$ cat config.mk
export PLATFORM = asap7
export DESIGN_NAME = freq_meter
export DESIGN_NICKNAME = d
export VERILOG_FILES = /design/src/rtl/freq_meter.sv
export SDC_FILE = /design/constraint.sdc
export NUM_CORES = 1
export LEC_CHECK = 0
export BUFFER_PORTS_ARGS = -buffer_cell BUFx2_ASAP7_75t_R
export CORE_MARGIN = 0.5
export CORE_UTILIZATION = 35
export CORNER = TC
export CTS_CLUSTER_DIAMETER = 30
export CTS_CLUSTER_SIZE = 20
export DETAILED_ROUTE_END_ITERATION = 7
export GPL_ROUTABILITY_DRIVEN = 0
export HOLD_SLACK_MARGIN = 8.0
export MAX_ROUTING_LAYER = M5
export PLACE_DENSITY = 0.5
export SYNTH_ARGS = -nofsm -noshare
export SYNTH_HDL_FRONTEND = slang
export SYNTH_SLANG_ARGS = --single-unit
$ cat constraint.sdc
# times in ps, capacitances in fF
create_clock -name CLK -period 440 [get_ports CLK]
set_input_delay 44 -clock CLK [delete_from_list [all_inputs] [get_ports CLK]]
set_output_delay 44 -clock CLK [all_outputs]
set_load 1 [all_outputs]
$ cat src/rtl/freq_meter.sv
// ---------------------------------------------------------------------------
// freq_meter
//
// Counts rising edges of an asynchronous input over a fixed gate of
// GATE_CYCLES clock cycles and publishes the count at the end of each gate.
// With EN held high, gates run back to back with one dead cycle between them.
//
// Parameters
//   GATE_CYCLES : gate length in CLK cycles (2 .. 2^32-1)
//   FREQ_W      : width of the FREQ result
//
// Ports
//   CLK   in   sole clock, rising edge
//   RST_N in   synchronous active-low reset
//   SIGIN in   asynchronous signal to be measured
//   EN    in   1 = measure continuously, 0 = stop / abort current gate
//   FREQ  out  rising edges counted in the last completed gate
//   VALID out  one-cycle pulse while the freshly updated FREQ is presented
//   BUSY  out  high while a gate is in progress
//   OVF   out  (only with FREQ_METER_OVF_EN) edge count saturated in the
//              gate reported by FREQ
//
// Build option
//   FREQ_METER_OVF_EN : adds the OVF output and its tracking logic.
// ---------------------------------------------------------------------------
module freq_meter #(
    parameter int unsigned GATE_CYCLES = 50000000,
    parameter int          FREQ_W      = 26
) (
    input  logic              CLK,
    input  logic              RST_N,
    input  logic              SIGIN,
    input  logic              EN,
    output logic [FREQ_W-1:0] FREQ,
    output logic              VALID,
`ifdef FREQ_METER_OVF_EN
    output logic              BUSY,
    output logic              OVF
`else
    output logic              BUSY
`endif
);

    typedef enum logic [1:0] {
        IDLE = 2'd0,
        GATE = 2'd1,
        DONE = 2'd2
    } state_t;

    localparam logic [31:0]       LAST_CYCLE = 32'(GATE_CYCLES - 1);
    localparam logic [FREQ_W-1:0] COUNT_MAX  = {FREQ_W{1'b1}};

    state_t            state;
    state_t            state_next;
    logic              sync_1;
    logic              sync_2;
    logic              prev;
    logic              edge_det;
    logic [31:0]       gate_cnt;
    logic [FREQ_W-1:0] edge_cnt;
    logic [FREQ_W-1:0] edge_cnt_next;
    logic              last_cycle;
`ifdef FREQ_METER_OVF_EN
    logic              ovf_seen;
    logic              ovf_seen_next;
`endif

    // A SIGIN edge shows up on edge_det two cycles after it is sampled and
    // lands in the counter on the third, giving the 3-cycle detection latency.
    assign edge_det   = sync_2 & ~prev;
    assign last_cycle = (gate_cnt == LAST_CYCLE);

    assign BUSY  = (state == GATE);
    assign VALID = (state == DONE);

    // State register.
    always_ff @(posedge CLK) begin
        if (!RST_N) begin
            state <= IDLE;
        end else begin
            state <= state_next;
        end
    end

    // Next-state logic. Dropping EN in the middle of a gate abandons it.
    always_comb begin
        state_next = state;
        case (state)
            IDLE: begin
                if (EN) begin
                    state_next = GATE;
                end
            end
            GATE: begin
                if (!EN) begin
                    state_next = IDLE;
                end else if (last_cycle) begin
                    state_next = DONE;
                end
            end
            DONE: begin
                state_next = EN ? GATE : IDLE;
            end
            default: begin
                state_next = IDLE;
            end
        endcase
    end

    // Saturating edge count including the current cycle's edge, so that an
    // edge on the final gate cycle still makes it into the published result.
    always_comb begin
        edge_cnt_next = edge_cnt;
`ifdef FREQ_METER_OVF_EN
        ovf_seen_next = ovf_seen;
`endif
        if (edge_det) begin
            if (edge_cnt == COUNT_MAX) begin
`ifdef FREQ_METER_OVF_EN
                ovf_seen_next = 1'b1;
`endif
            end else begin
                edge_cnt_next = edge_cnt + 1'b1;
            end
        end
    end

    // Datapath. FREQ is loaded on the last gate cycle so that the new value
    // is already on the output during the DONE cycle when VALID is high.
    // Counters are held clear outside GATE, which gives every gate a clean
    // start and discards edges seen in IDLE or DONE.
    always_ff @(posedge CLK) begin
        if (!RST_N) begin
            sync_1   <= 1'b0;
            sync_2   <= 1'b0;
            prev     <= 1'b0;
            gate_cnt <= '0;
            edge_cnt <= '0;
            FREQ     <= '0;
`ifdef FREQ_METER_OVF_EN
            ovf_seen <= 1'b0;
            OVF      <= 1'b0;
`endif
        end else begin
            sync_1 <= SIGIN;
            sync_2 <= sync_1;
            prev   <= sync_2;
            if (state == GATE) begin
                gate_cnt <= gate_cnt + 32'd1;
                edge_cnt <= edge_cnt_next;
`ifdef FREQ_METER_OVF_EN
                ovf_seen <= ovf_seen_next;
`endif
                if (EN && last_cycle) begin
                    FREQ <= edge_cnt_next;
`ifdef FREQ_METER_OVF_EN
                    OVF  <= ovf_seen_next;
`endif
                end
            end else begin
                gate_cnt <= '0;
                edge_cnt <= '0;
`ifdef FREQ_METER_OVF_EN
                ovf_seen <= 1'b0;
`endif
            end
        end
    end

endmodule

After elaboration in Yosys (flattened, before gate mapping)
Cells that the tools add are included. Widths: inputs -> output; s select.

ROM bits: 0. Input port bits: 4. Bits in registers: 89. Bits in latches: 0. Output and inout bits: 28. RAM bits: 0. Memories kept: 0.

Shift-type cells: 0. Eq/ne operators: 6. Multiply operators: 0. Multiplexer cells: 7. Bitwise logic cells: 2. Reduce and logical (&&, ||, !) cells: 5. Order comparisons: 0. $add $sub $neg: 2. Divide/modulo/power cells: 0.

Operator list (count): $mux 26 (2); $add 32x1->32 const B (1); $eq 32x26->1 const B (1); $add 26x1->26 const B (1); $eq 26x26->1 const B (1); $mux 2 (3); $pmux 2 s3 (1); $reduce_and 2->1 (3); $ne 3x2->1 const B (1); $eq 2x1->1 const B (1); $eq 2x2->1 const B (1); $logic_not 2->1 (1); $ne 2x2->1 const B (1); $and 1x1->1 (1); $logic_and 1x1->1 (1); $mux 1 (1); $not 1->1 (1).

Longest topological paths before layout
Gate-level depths: netlist of run 1.

Word-level depth: 4. Mapped depth: 9. Mapped depth without buffers: 6.

Least setup slack after synthesis of run 1
Ideal clock, no wire load.

Path type: register -> register. Start: register gate_cnt[0]. End: register gate_cnt[31]. Required time: 425.2 ps. Path slack: 87.7 ps. Arrival: 337.5 ps. Setup time: 14.8 ps. Stages on the path, launching flop included: 10. Path buffers: 3. Cell sequence: DFFHQNx1 -> OR5x1 -> BUFx3 -> OR3x1 -> BUFx3 -> OR3x1 -> BUFx3 -> OR4x1 -> XOR2x2 -> AND2x4.

Word-level cells in the longest chain between the ends: 1.

RTL lines: from (decl) (RTL line 59) `logic [31:0] gate_cnt;`; from (signal assigned) (RTL line 149) `gate_cnt <= gate_cnt + 32'd1;`; $add 32x1->32 (RTL line 149).

No other way between the ends. A chain may end at the register's enable or synchronous reset.

Worst setup path in the final report of run 1
Start: register gate_cnt[14]. End: register FREQ[21].

Word-level cells in the longest chain between the ends: 3.

RTL lines: $eq 32x26->1 (RTL line 71) `assign last_cycle = (gate_cnt == LAST_CYCLE);`; $logic_and 1x1->1 (RTL line 154) `if (EN && last_cycle) begin`; $reduce_and 2->1 (no source line); to (signal assigned) (RTL line 155) `FREQ <= edge_cnt_next;`; to (decl) (RTL line 34) `output logic [FREQ_W-1:0] FREQ,`.

No other way between the ends.

==> flow_summary_export.csv, run 1 <==
group,metric,value,unit
timing,setup_viol,0,
route,drt-total-wl,1.11,mm
route,first_pass_iters,5,
worst_setup_path,r2r-start,"gate_cnt[14]",
synth,yosysUniqueCellTypes,29,
clock_network,cts_resized,0,
timing,rsz0062_at_grt,"no",
grt,grt_overflow,0,
power_and_ir_drop,pwr-share-clk,37.2,%
die,start_util,35.7,%
die,rows,48,
clock_network,path_clk_slew,26,ps
min_path,whs_path_depth,2,
route,vias,3882,
cells_and_area,diodes,0,
die,die_x,14.1,um
clock_network,cts_buffers,9,
worst_setup_path,timing.rr.end,"FREQ[21]",
die,ioPinCount,32,
power_and_ir_drop,seqPwrFrac,61.0,%
cells_and_area,n_fill_cell,845,
die,die-area,200,um2
worst_setup_path,crit_fanout,22,
worst_setup_path,worstSetupPathType,"flip-flop to flip-flop",
route,wl_m4,54,um
job,maxCapViolations,0,
timing,finalHoldViolations,0,
synth,synth.yosys.seq_area_share,42.9,%
timing,worst_pin_slew,119,ps
worst_setup_path,r2r_cells,7,
placed_design,dp_hpwl,784,um
clock_network,clock-sinks,89,
synth,ys_ff_latch,89,
synth,yosysWarnings,1,
power_and_ir_drop,powerDensity,5900,mW/mm2
min_path,hp-class,"input pin to flip-flop",
clock_network,clock_latency,66,ps
die,core,169,um2
timing,slew_violations,0,
clock_network,clockRootBuffer,"BUFx4",
route,wl_per_cell,1.88,um
worst_setup_path,startpoint_type,"flip-flop",
synth,syn-num-nets,461,
cells_and_area,area_delta_synth_final,9.77,%
worst_setup_path,cp.arrival,431,ps
timing,fmaxAchievable,2.71,GHz
power_and_ir_drop,power.share.switching,22.8,%
power_and_ir_drop,net-switching-power,0.0000893,W
power_and_ir_drop,ir_worst_vdd,0.00142,V
worst_setup_path,worst_ep_required_time,501,ps
timing,holdWs,18.7,ps
cells_and_area,final_layout_size_suffix_gt1_share,33.9,%
worst_setup_path,slowest_delay,69,ps
route,wirelength_m2,511,um
run_status,run_status,"finished clean",
synth,avgSynthCellArea,0.132,um2
cells_and_area,layout_common_cells,"DFFHQNx1, INVx1, AND2x2, AND3x1, OR3x1",
min_path,min_from,"EN",
cells_and_area,num-nets-final,492,
clock_network,htree_levels,3,
synth,ys_async_sr_fraction,0,%
placed_design,port_buffers,31,
worst_setup_path,path_cells,"OR4x1, OR4x1, OR3x1, OR5x1, BUFx3, OR3x1, OA211x2",
route,routed-wl-m3,510,um
power_and_ir_drop,internal_power,0.000302,W
grt,grt_max_degree,32,
route,drtAntennaViolNets,0,
power_and_ir_drop,pwr-share-comb,1.9,%
die,die_h,14.1,um
clock_network,cts_tree,"done",
grt,track_usage,9.25,%
timing,slew_headroom,62.7,%
worst_setup_path,endpoint_kind,"flip-flop",
grt,grt_pass1_wl,1.75,mm
synth,syn_inst,457,
timing,fin_tns_setup,0,ps
synth,synth_area,60.4,um2
timing,skew,4.51,ps
power_and_ir_drop,power.leakage,63.1,nW
route,vias_per_cell,6.59,
min_path,hold_end,"state[0]",
synth,ys.flop_type,"DFFHQNx1",
clock_network,cts_buffer_depth,2,
timing,fin_crit,370,ps
worst_setup_path,regToRegSetupSlack,70,ps
worst_setup_path,cpLargestDelayFamily,"simple AND/OR/NAND/NOR gates",
grt,grt_pass1_vias,3540,
timing,finalCritPeriodShare,84.0,%
route,drtIter0Drc,96,
worst_setup_path,path_buf_inv,1,
cells_and_area,final_common_cell,"DFFHQNx1",
worst_setup_path,crit_slowest_cell,"DFFHQNx1",
route,drc,0,
## worst max-delay path by stage
stage	slack [ps]	cells after the start	end	from
after detailed placement	76	7	FREQ[18]	gate_cnt[14]
after floorplan	88	9	gate_cnt[31]	gate_cnt[0]
after global placement	79	7	FREQ[21]	gate_cnt[14]
after global routing	61	7	FREQ[21]	gate_cnt[14]
after CTS	71	7	FREQ[18]	gate_cnt[14]
final	70	7	FREQ[21]	gate_cnt[14]
## layout make-up
type,instances,area [um2],share of cell area [%]
clock inverter,3,0.248,0.374
timing repair buffer,38,2.84,4.28
multi-input combinational,298,30.8,46.4
tap,96,2.80,4.22
inverter,52,2.27,3.43
clock buffer,13,1.47,2.22
sequential,89,26.0,39.1
## stage by stage
stage | total power (W) | std cells | util [%] | area (um2) | worst slack, ps
after detailed placement | 0.000256 | 571 | 38.1 | 64.5 | 76.3
final | 0.000392 | 589 | 39.2 | 66.4 | 70.4
after floorplan | 0.000255 | 457 | - | 60.4 | 87.7
after global placement | 0.000256 | 571 | 38.1 | 64.5 | 78.9
after CTS | 0.000395 | 588 | 39.1 | 66.3 | 70.7
after global routing | 0.000403 | 589 | 39.2 | 66.4 | 60.8
## registers in the layout (all words and copies together) (netlist names)
| name | count |
|---|---|
| prev | 1 |
| FREQ | 26 |
| state | 2 |
| edge_cnt | 26 |
| sync_1 | 1 |
| sync_2 | 1 |
| gate_cnt | 32 |
## routing by layer
metal  global-route usage, %  vias to the layer above  share of wire [%]
M4                      1.69                       33                4.9
M3                      13.1                      122                 46
M1                         -                     1608                  -
M6                         -                        0                  0
M5                      2.50                        0                2.6
M7                         -                        -                  0
M2                      17.6                     2119                 46
## synth_stat cells, types with 6 or more instances
cell type  number  area, um2
DFFHQNx1       89       26.0
OAI21x1        14       1.63
NAND2x1        18       1.57
AO21x1          8      0.700
OR2x2          10      0.875
XOR2x2         11       1.76
NOR2x1         14       1.22
AND3x1         35       3.06
OR5x1           6      0.700
OA21x2         16       1.63
OR3x1          34       2.97
OR4x1          23       2.35
AOI21x1         8      0.933
OA211x2        10       1.17
NOR3x1          8       1.28
AND4x1         10       1.02
AND2x2         51       4.46
XNOR2x2        13       2.08
INVx1          52       2.27
BUFx2          12      0.875
## cell families after synthesis
kind of cell	synth area share, %
AOI/OAI and AO/OA	11.5
DFF	42.9
xor gates and xnor gates	6.66
and+or+nand+nor	32.7
buffers and inverters	6.17
## what timing repair did
| action | in CTS | in global routing |
|---|---|---|
| hold buffers | 1 | 1 |
| endpoints found under the hold margin | 1 | 1 |
| setup buffers | 0 | 0 |
## power groups by stage
stage | registers, W | clock network [W] | logic (W)
CTS | 0.000239 | 0.000149 | 0.00000724
floorplan | 0.000249 | 0 | 0.00000576
global placement | 0.000249 | 0 | 0.00000708
detailed placement | 0.000249 | 0 | 0.00000711
finish | 0.000239 | 0.000146 | 0.00000730
global route | 0.000239 | 0.000157 | 0.00000781
(Power assumes the default switching activity.)
==> run 2, diff against run 1 <==
--- a/config.mk
+++ b/config.mk
@@ -15,7 +15,7 @@
 export GPL_ROUTABILITY_DRIVEN = 0
 export HOLD_SLACK_MARGIN = 8.0
 export MAX_ROUTING_LAYER = M5
-export PLACE_DENSITY = 0.5
+export PLACE_DENSITY = 0.52
 export SYNTH_ARGS = -nofsm -noshare
 export SYNTH_HDL_FRONTEND = slang
 export SYNTH_SLANG_ARGS = --single-unit
==> constraint.sdc (replaced) <==
# times in ps, capacitances in fF
create_clock -name CLK -period 340 [get_ports CLK]
set_input_delay 34 -clock CLK [delete_from_list [all_inputs] [get_ports CLK]]
set_output_delay 34 -clock CLK [all_outputs]
set_load 1 [all_outputs]
==> flow_summary_export.csv, run 2 (synthesized netlist as in run 1, its figures left out) <==
group,metric,value,unit
power_and_ir_drop,seqPwrFrac,57.3,%
worst_setup_path,endpoint_kind,"flip-flop",
grt,use_m3,14.2,%
worst_setup_path,worst_ep_required_time,400,ps
grt,grt_pass1_vias,3854,
route,wl_m4,56,um
route,drtAntennaViolNets,0,
power_and_ir_drop,pwr-share-comb,2.0,%
timing,finalHoldViolations,0,
route,wl_per_cell,1.85,um
clock_network,htree_levels,3,
power_and_ir_drop,net-switching-power,0.000114,W
route,routed-wl-m3,540,um
route,vias,4127,
die,start_util,35.7,%
cells_and_area,stdcell_area,71.0,um2
route,drtIter0Drc,64,
clock_network,cts_buffers,9,
grt,globalRoute.busiestLayer,"M2",
grt,grt_use_m4,1.82,%
cells_and_area,top_register,"gate_cnt",
placed_design,place_area,68.3,um2
grt,track_usage,9.72,%
clock_network,clock_latency,65,ps
power_and_ir_drop,pwr-share-clk,40.7,%
power_and_ir_drop,internal_power,0.000424,W
worst_setup_path,worstSetupPathType,"flip-flop to flip-flop",
timing,finalCritPeriodShare,98.1,%
timing,skew,4.45,ps
timing,rsz0062_at_grt,"no",
clock_network,cts_buffer_depth,2,
clock_network,cts_tree,"done",
die,die_h,14.1,um
worst_setup_path,cp.arrival,394,ps
worst_setup_path,crit_fanout,11,
cells_and_area,diodes,0,
route,wirelength_m2,547,um
power_and_ir_drop,power.leakage,73.7,nW
clock_network,path_clk_slew,27,ps
power_and_ir_drop,ir_worst_vdd,0.00264,V
worst_setup_path,startpoint_type,"flip-flop",
route,first_pass_iters,3,
min_path,hp-class,"input pin to flip-flop",
timing,worst_pin_slew,99.2,ps
clock_network,clockRootBuffer,"BUFx4",
worst_setup_path,path_buf_inv,1,
timing,fmaxAchievable,3.00,GHz
die,rows,48,
die,die-area,200,um2
power_and_ir_drop,powerDensity,7590,mW/mm2
route,vias_per_cell,6.51,
placed_design,port_buffers,31,
cells_and_area,area_delta_synth_final,17.4,%
worst_setup_path,cpLargestDelayFamily,"simple AND/OR/NAND/NOR gates",
timing,holdWs,18.1,ps
timing,fin_crit,333,ps
die,core,169,um2
cells_and_area,largest_reg_flops,32,
placed_design,dp_hpwl,841,um
timing,setup_slack,6.58,ps
power_and_ir_drop,power.share.switching,21.2,%
route,drt-total-wl,1.17,mm
grt,gr-usage-m2,18.1,%
die,ioPinCount,32,
worst_setup_path,regToRegSetupSlack,7,ps
cells_and_area,num-nets-final,538,
power_and_ir_drop,p_total,0.000539,W
timing,setup_viol,0,
timing,slew_violations,0,
worst_setup_path,path_cells,"OR4x1, OR4x1, OR3x1, OR5x1, BUFx6f, OR3x1, OA211x2",
worst_setup_path,slowest_delay,58,ps
grt,grt_pass1_wl,1.86,mm
cells_and_area,final_common_cell,"DFFHQNx1",
run_status,run_status,"finished clean",
cells_and_area,final_layout_size_suffix_gt1_share,39.6,%
die,die_x,14.1,um
clock_network,clock-sinks,89,
cells_and_area,layout_common_cells,"DFFHQNx1, INVx1, AND2x2, BUFx3, BUFx2",
grt,grt_overflow,0,
job,maxCapViolations,0,
placed_design,dp_slack,8.66,ps
route,drc,0,
cells_and_area,reg_top3,"gate_cnt x32, FREQ x26, edge_cnt x26",
timing,slew_headroom,69.0,%
cells_and_area,fin_util,41.9,%
grt,grt_max_degree,36,
worst_setup_path,crit_slowest_cell,"DFFHQNx1",
[run 2: final timing paths]
| path | endpoint | startpoint | depth (start not counted) |
|---|---|---|---|
| max | FREQ[21] | gate_cnt[12] | 7 |
| min | sync_1 | SIGIN | 4 |
| max reg2reg | FREQ[21] | gate_cnt[12] | 7 |
| min reg2reg | sync_2 | sync_1 | 1 |
[run 2: area by class of cell]
class / count / area, um2
fill: 849 / 98.4
multi-input combinational: 298 / 30.8
sequential: 89 / 26.0
timing repair buffer: 84 / 7.04
tap: 96 / 2.80
inverter: 52 / 2.27
clock buffer: 12 / 1.87
clock inverter: 3 / 0.219
[run 2: layer usage]
layer  vias to the layer above  part of all wire (%)
M1                        1700                     -
M2                        2248                    47
M3                         147                    46
M4                          32                   4.8
M5                           0                   2.4
M6                           0                     0
M7                           -                     0
[run 2: worst reg2reg max path, stage delays in order (launching register included)]
cell	delay, ps
DFFHQNx1	58
OR4x1	45
OR4x1	39
OR3x1	32
OR5x1	55
BUFx6f	28
OR3x1	37
OA211x2	35
[run 2: what timing repair did]
item / in CTS / in global routing
endpoints found under the hold margin: 3 / 0
hold buffers: 5 / 0
setup buffers: 0 / 1
setup endpoints to repair: 0 / 4
resized for setup: 0 / 1
[run 2: power groups by stage]
stage / logic, W / clock network (W) / registers [W]
floorplan: 0.00000744 / 0 / 0.000323
global placement: 0.00000993 / 0 / 0.000322
global route: 0.0000114 / 0.000232 / 0.000309
finish: 0.0000108 / 0.000219 / 0.000309
detailed placement: 0.00000992 / 0 / 0.000322
CTS: 0.0000107 / 0.000223 / 0.000309
[run 2: stage by stage]
stage,cells,TNS [ps]
after floorplan,457,-15.1
after global placement,612,0
after detailed placement,612,0
after CTS,632,0
after global routing,634,0
final,634,0
==> run 3, diff against run 2 <==
--- a/config.mk
+++ b/config.mk
@@ -6,6 +6,7 @@
 export NUM_CORES = 1
 export LEC_CHECK = 0
 export BUFFER_PORTS_ARGS = -buffer_cell BUFx2_ASAP7_75t_R
+export CORE_ASPECT_RATIO = 0.5
 export CORE_MARGIN = 0.5
 export CORE_UTILIZATION = 35
 export CORNER = TC
==> flow_summary_export.csv, run 3 (synthesized netlist as in run 1, its figures left out) <==
group,metric,value,unit
cells_and_area,num-nets-final,537,
clock_network,clock-sinks,89,
clock_network,clockRootBuffer,"BUFx4",
cells_and_area,final_common_cell,"DFFHQNx1",
die,die-area,202,um2
timing,slew_violations,0,
power_and_ir_drop,ir_worst_vdd,0.00251,V
route,drtAntennaViolNets,0,
placed_design,dp_hpwl,791,um
job,maxCapViolations,0,
timing,slew_headroom,74.9,%
die,die_h,10.3,um
clock_network,clock_latency,66,ps
grt,track_usage,8.84,%
timing,skew,5.36,ps
cells_and_area,top_register,"gate_cnt",
timing,finalCritPeriodShare,97.3,%
grt,grt_pass1_wl,1.80,mm
route,drt-total-wl,1.11,mm
route,vias_per_cell,6.65,
worst_setup_path,worstSetupPathType,"flip-flop to flip-flop",
cells_and_area,layout_common_cells,"DFFHQNx1, INVx1, AND2x2, BUFx3",
route,wl_per_cell,1.83,um
timing,fin_tns_setup,0,ps
clock_network,cts_buffer_depth,2,
die,start_util,35.6,%
route,drc,0,
die,core,170,um2
run_status,run_status,"finished clean",
placed_design,port_buffers,31,
timing,finalHoldViolations,0,
clock_network,path_clk_slew,26,ps
route,drtIter0Drc,70,
die,rows,34,
route,vias,4027,
cells_and_area,diodes,0,
cells_and_area,largest_reg_flops,32,
worst_setup_path,startpoint_type,"flip-flop",
cells_and_area,finalNonFillerCells,606,
grt,grt_max_degree,33,
route,first_pass_iters,4,
cells_and_area,area_delta_synth_final,16.4,%
clock_network,cts_tree,"done",
clock_network,htree_levels,3,
timing,rsz0062_at_grt,"yes",
power_and_ir_drop,power.leakage,74.6,nW
timing,setup_viol,0,
min_path,hp-class,"input pin to flip-flop",
worst_setup_path,worst_ep_required_time,401,ps
die,ioPinCount,32,
cells_and_area,final_layout_size_suffix_gt1_share,39.4,%
grt,grt_overflow,0,
timing,worst_pin_slew,80.2,ps
timing,fin_crit,331,ps
placed_design,dp_cells,584,
grt,grt_pass1_vias,3867,
worst_setup_path,crit_fanout,6,
worst_setup_path,cp.arrival,392,ps
timing,fmaxAchievable,3.02,GHz
cells_and_area,reg_top3,"gate_cnt x32, FREQ x26, edge_cnt x26",
worst_setup_path,endpoint_kind,"flip-flop",
clock_network,cts_buffers,9,
power_and_ir_drop,powerDensity,7800,mW/mm2
die,die_x,19.6,um
-- run 3: final cells by class --
class | instances | area [um2]
tap | 68 | 1.98
inverter | 52 | 2.27
fill | 875 | 99.6
clock buffer | 14 | 2.10
timing repair buffer | 83 | 7.17
clock inverter | 2 | 0.146
multi-input combinational | 298 | 30.8
sequential | 89 | 26.0
-- run 3: path summary, 6_finish.rpt --
| check | cells past startpoint | slack [ps] | startpoint | endpoint |
|---|---|---|---|---|
| worst max-delay path | 7 | 9 | gate_cnt[15] | FREQ[18] |
| worst min-delay path | 2 | 10 | RST_N | state[1] |
| worst max register to register | 7 | 9 | gate_cnt[15] | FREQ[18] |
| worst min register to register | 1 | 49 | sync_1 | sync_2 |
-- run 3: layer usage --
metal  global-route usage (%)  vias up  wire [um]
M1                          -     1698          -
M2                       16.2     2180        510
M3                       13.5      113        530
M4                       2.05       36         47
M5                       1.33        0         21
M6                          -        0          0
M7                          -        -          0
-- run 3: critical path: stages (launching register included) --
cell      delay, ps
DFFHQNx1         57
OR4x1            46
OR4x1            39
OR3x1            32
OR5x1            56
BUFx6f           29
OR3x1            30
OA211x2          35
-- run 3: power breakdown --
group | switching, W | internal (W)
clock | 0.000108 | 0.000122
combinational | 0.00000688 | 0.00000348
sequential | 0.000000648 | 0.000308
total | 0.000115 | 0.000434
-- run 3: what timing repair did --
| item | in CTS | in global routing |
|---|---|---|
| gates resized for setup | 0 | 4 |
| endpoints found under the hold margin | 1 | 1 |
| hold buffers | 2 | 1 |
| setup endpoints to repair | 0 | 2 |
| setup buffers | 0 | 2 |
-- run 3: through the flow --
step / util (%) / setup WS [ps] / total power (W) / hold slack, ps / instance area (um2)
after detailed placement: 39.7 / 11.4 / 0.000332 / 49.8 / 67.4
after global placement: 39.7 / 10.9 / 0.000332 / 49.9 / 67.4
after global routing: 41.4 / -1.56 / 0.000562 / 8.97 / 70.4
after floorplan: - / -12.3 / 0.000330 / 40.0 / 60.4
final: 41.4 / 9.26 / 0.000549 / 10.0 / 70.4
after CTS: 41.1 / 5.28 / 0.000553 / 8.34 / 69.8
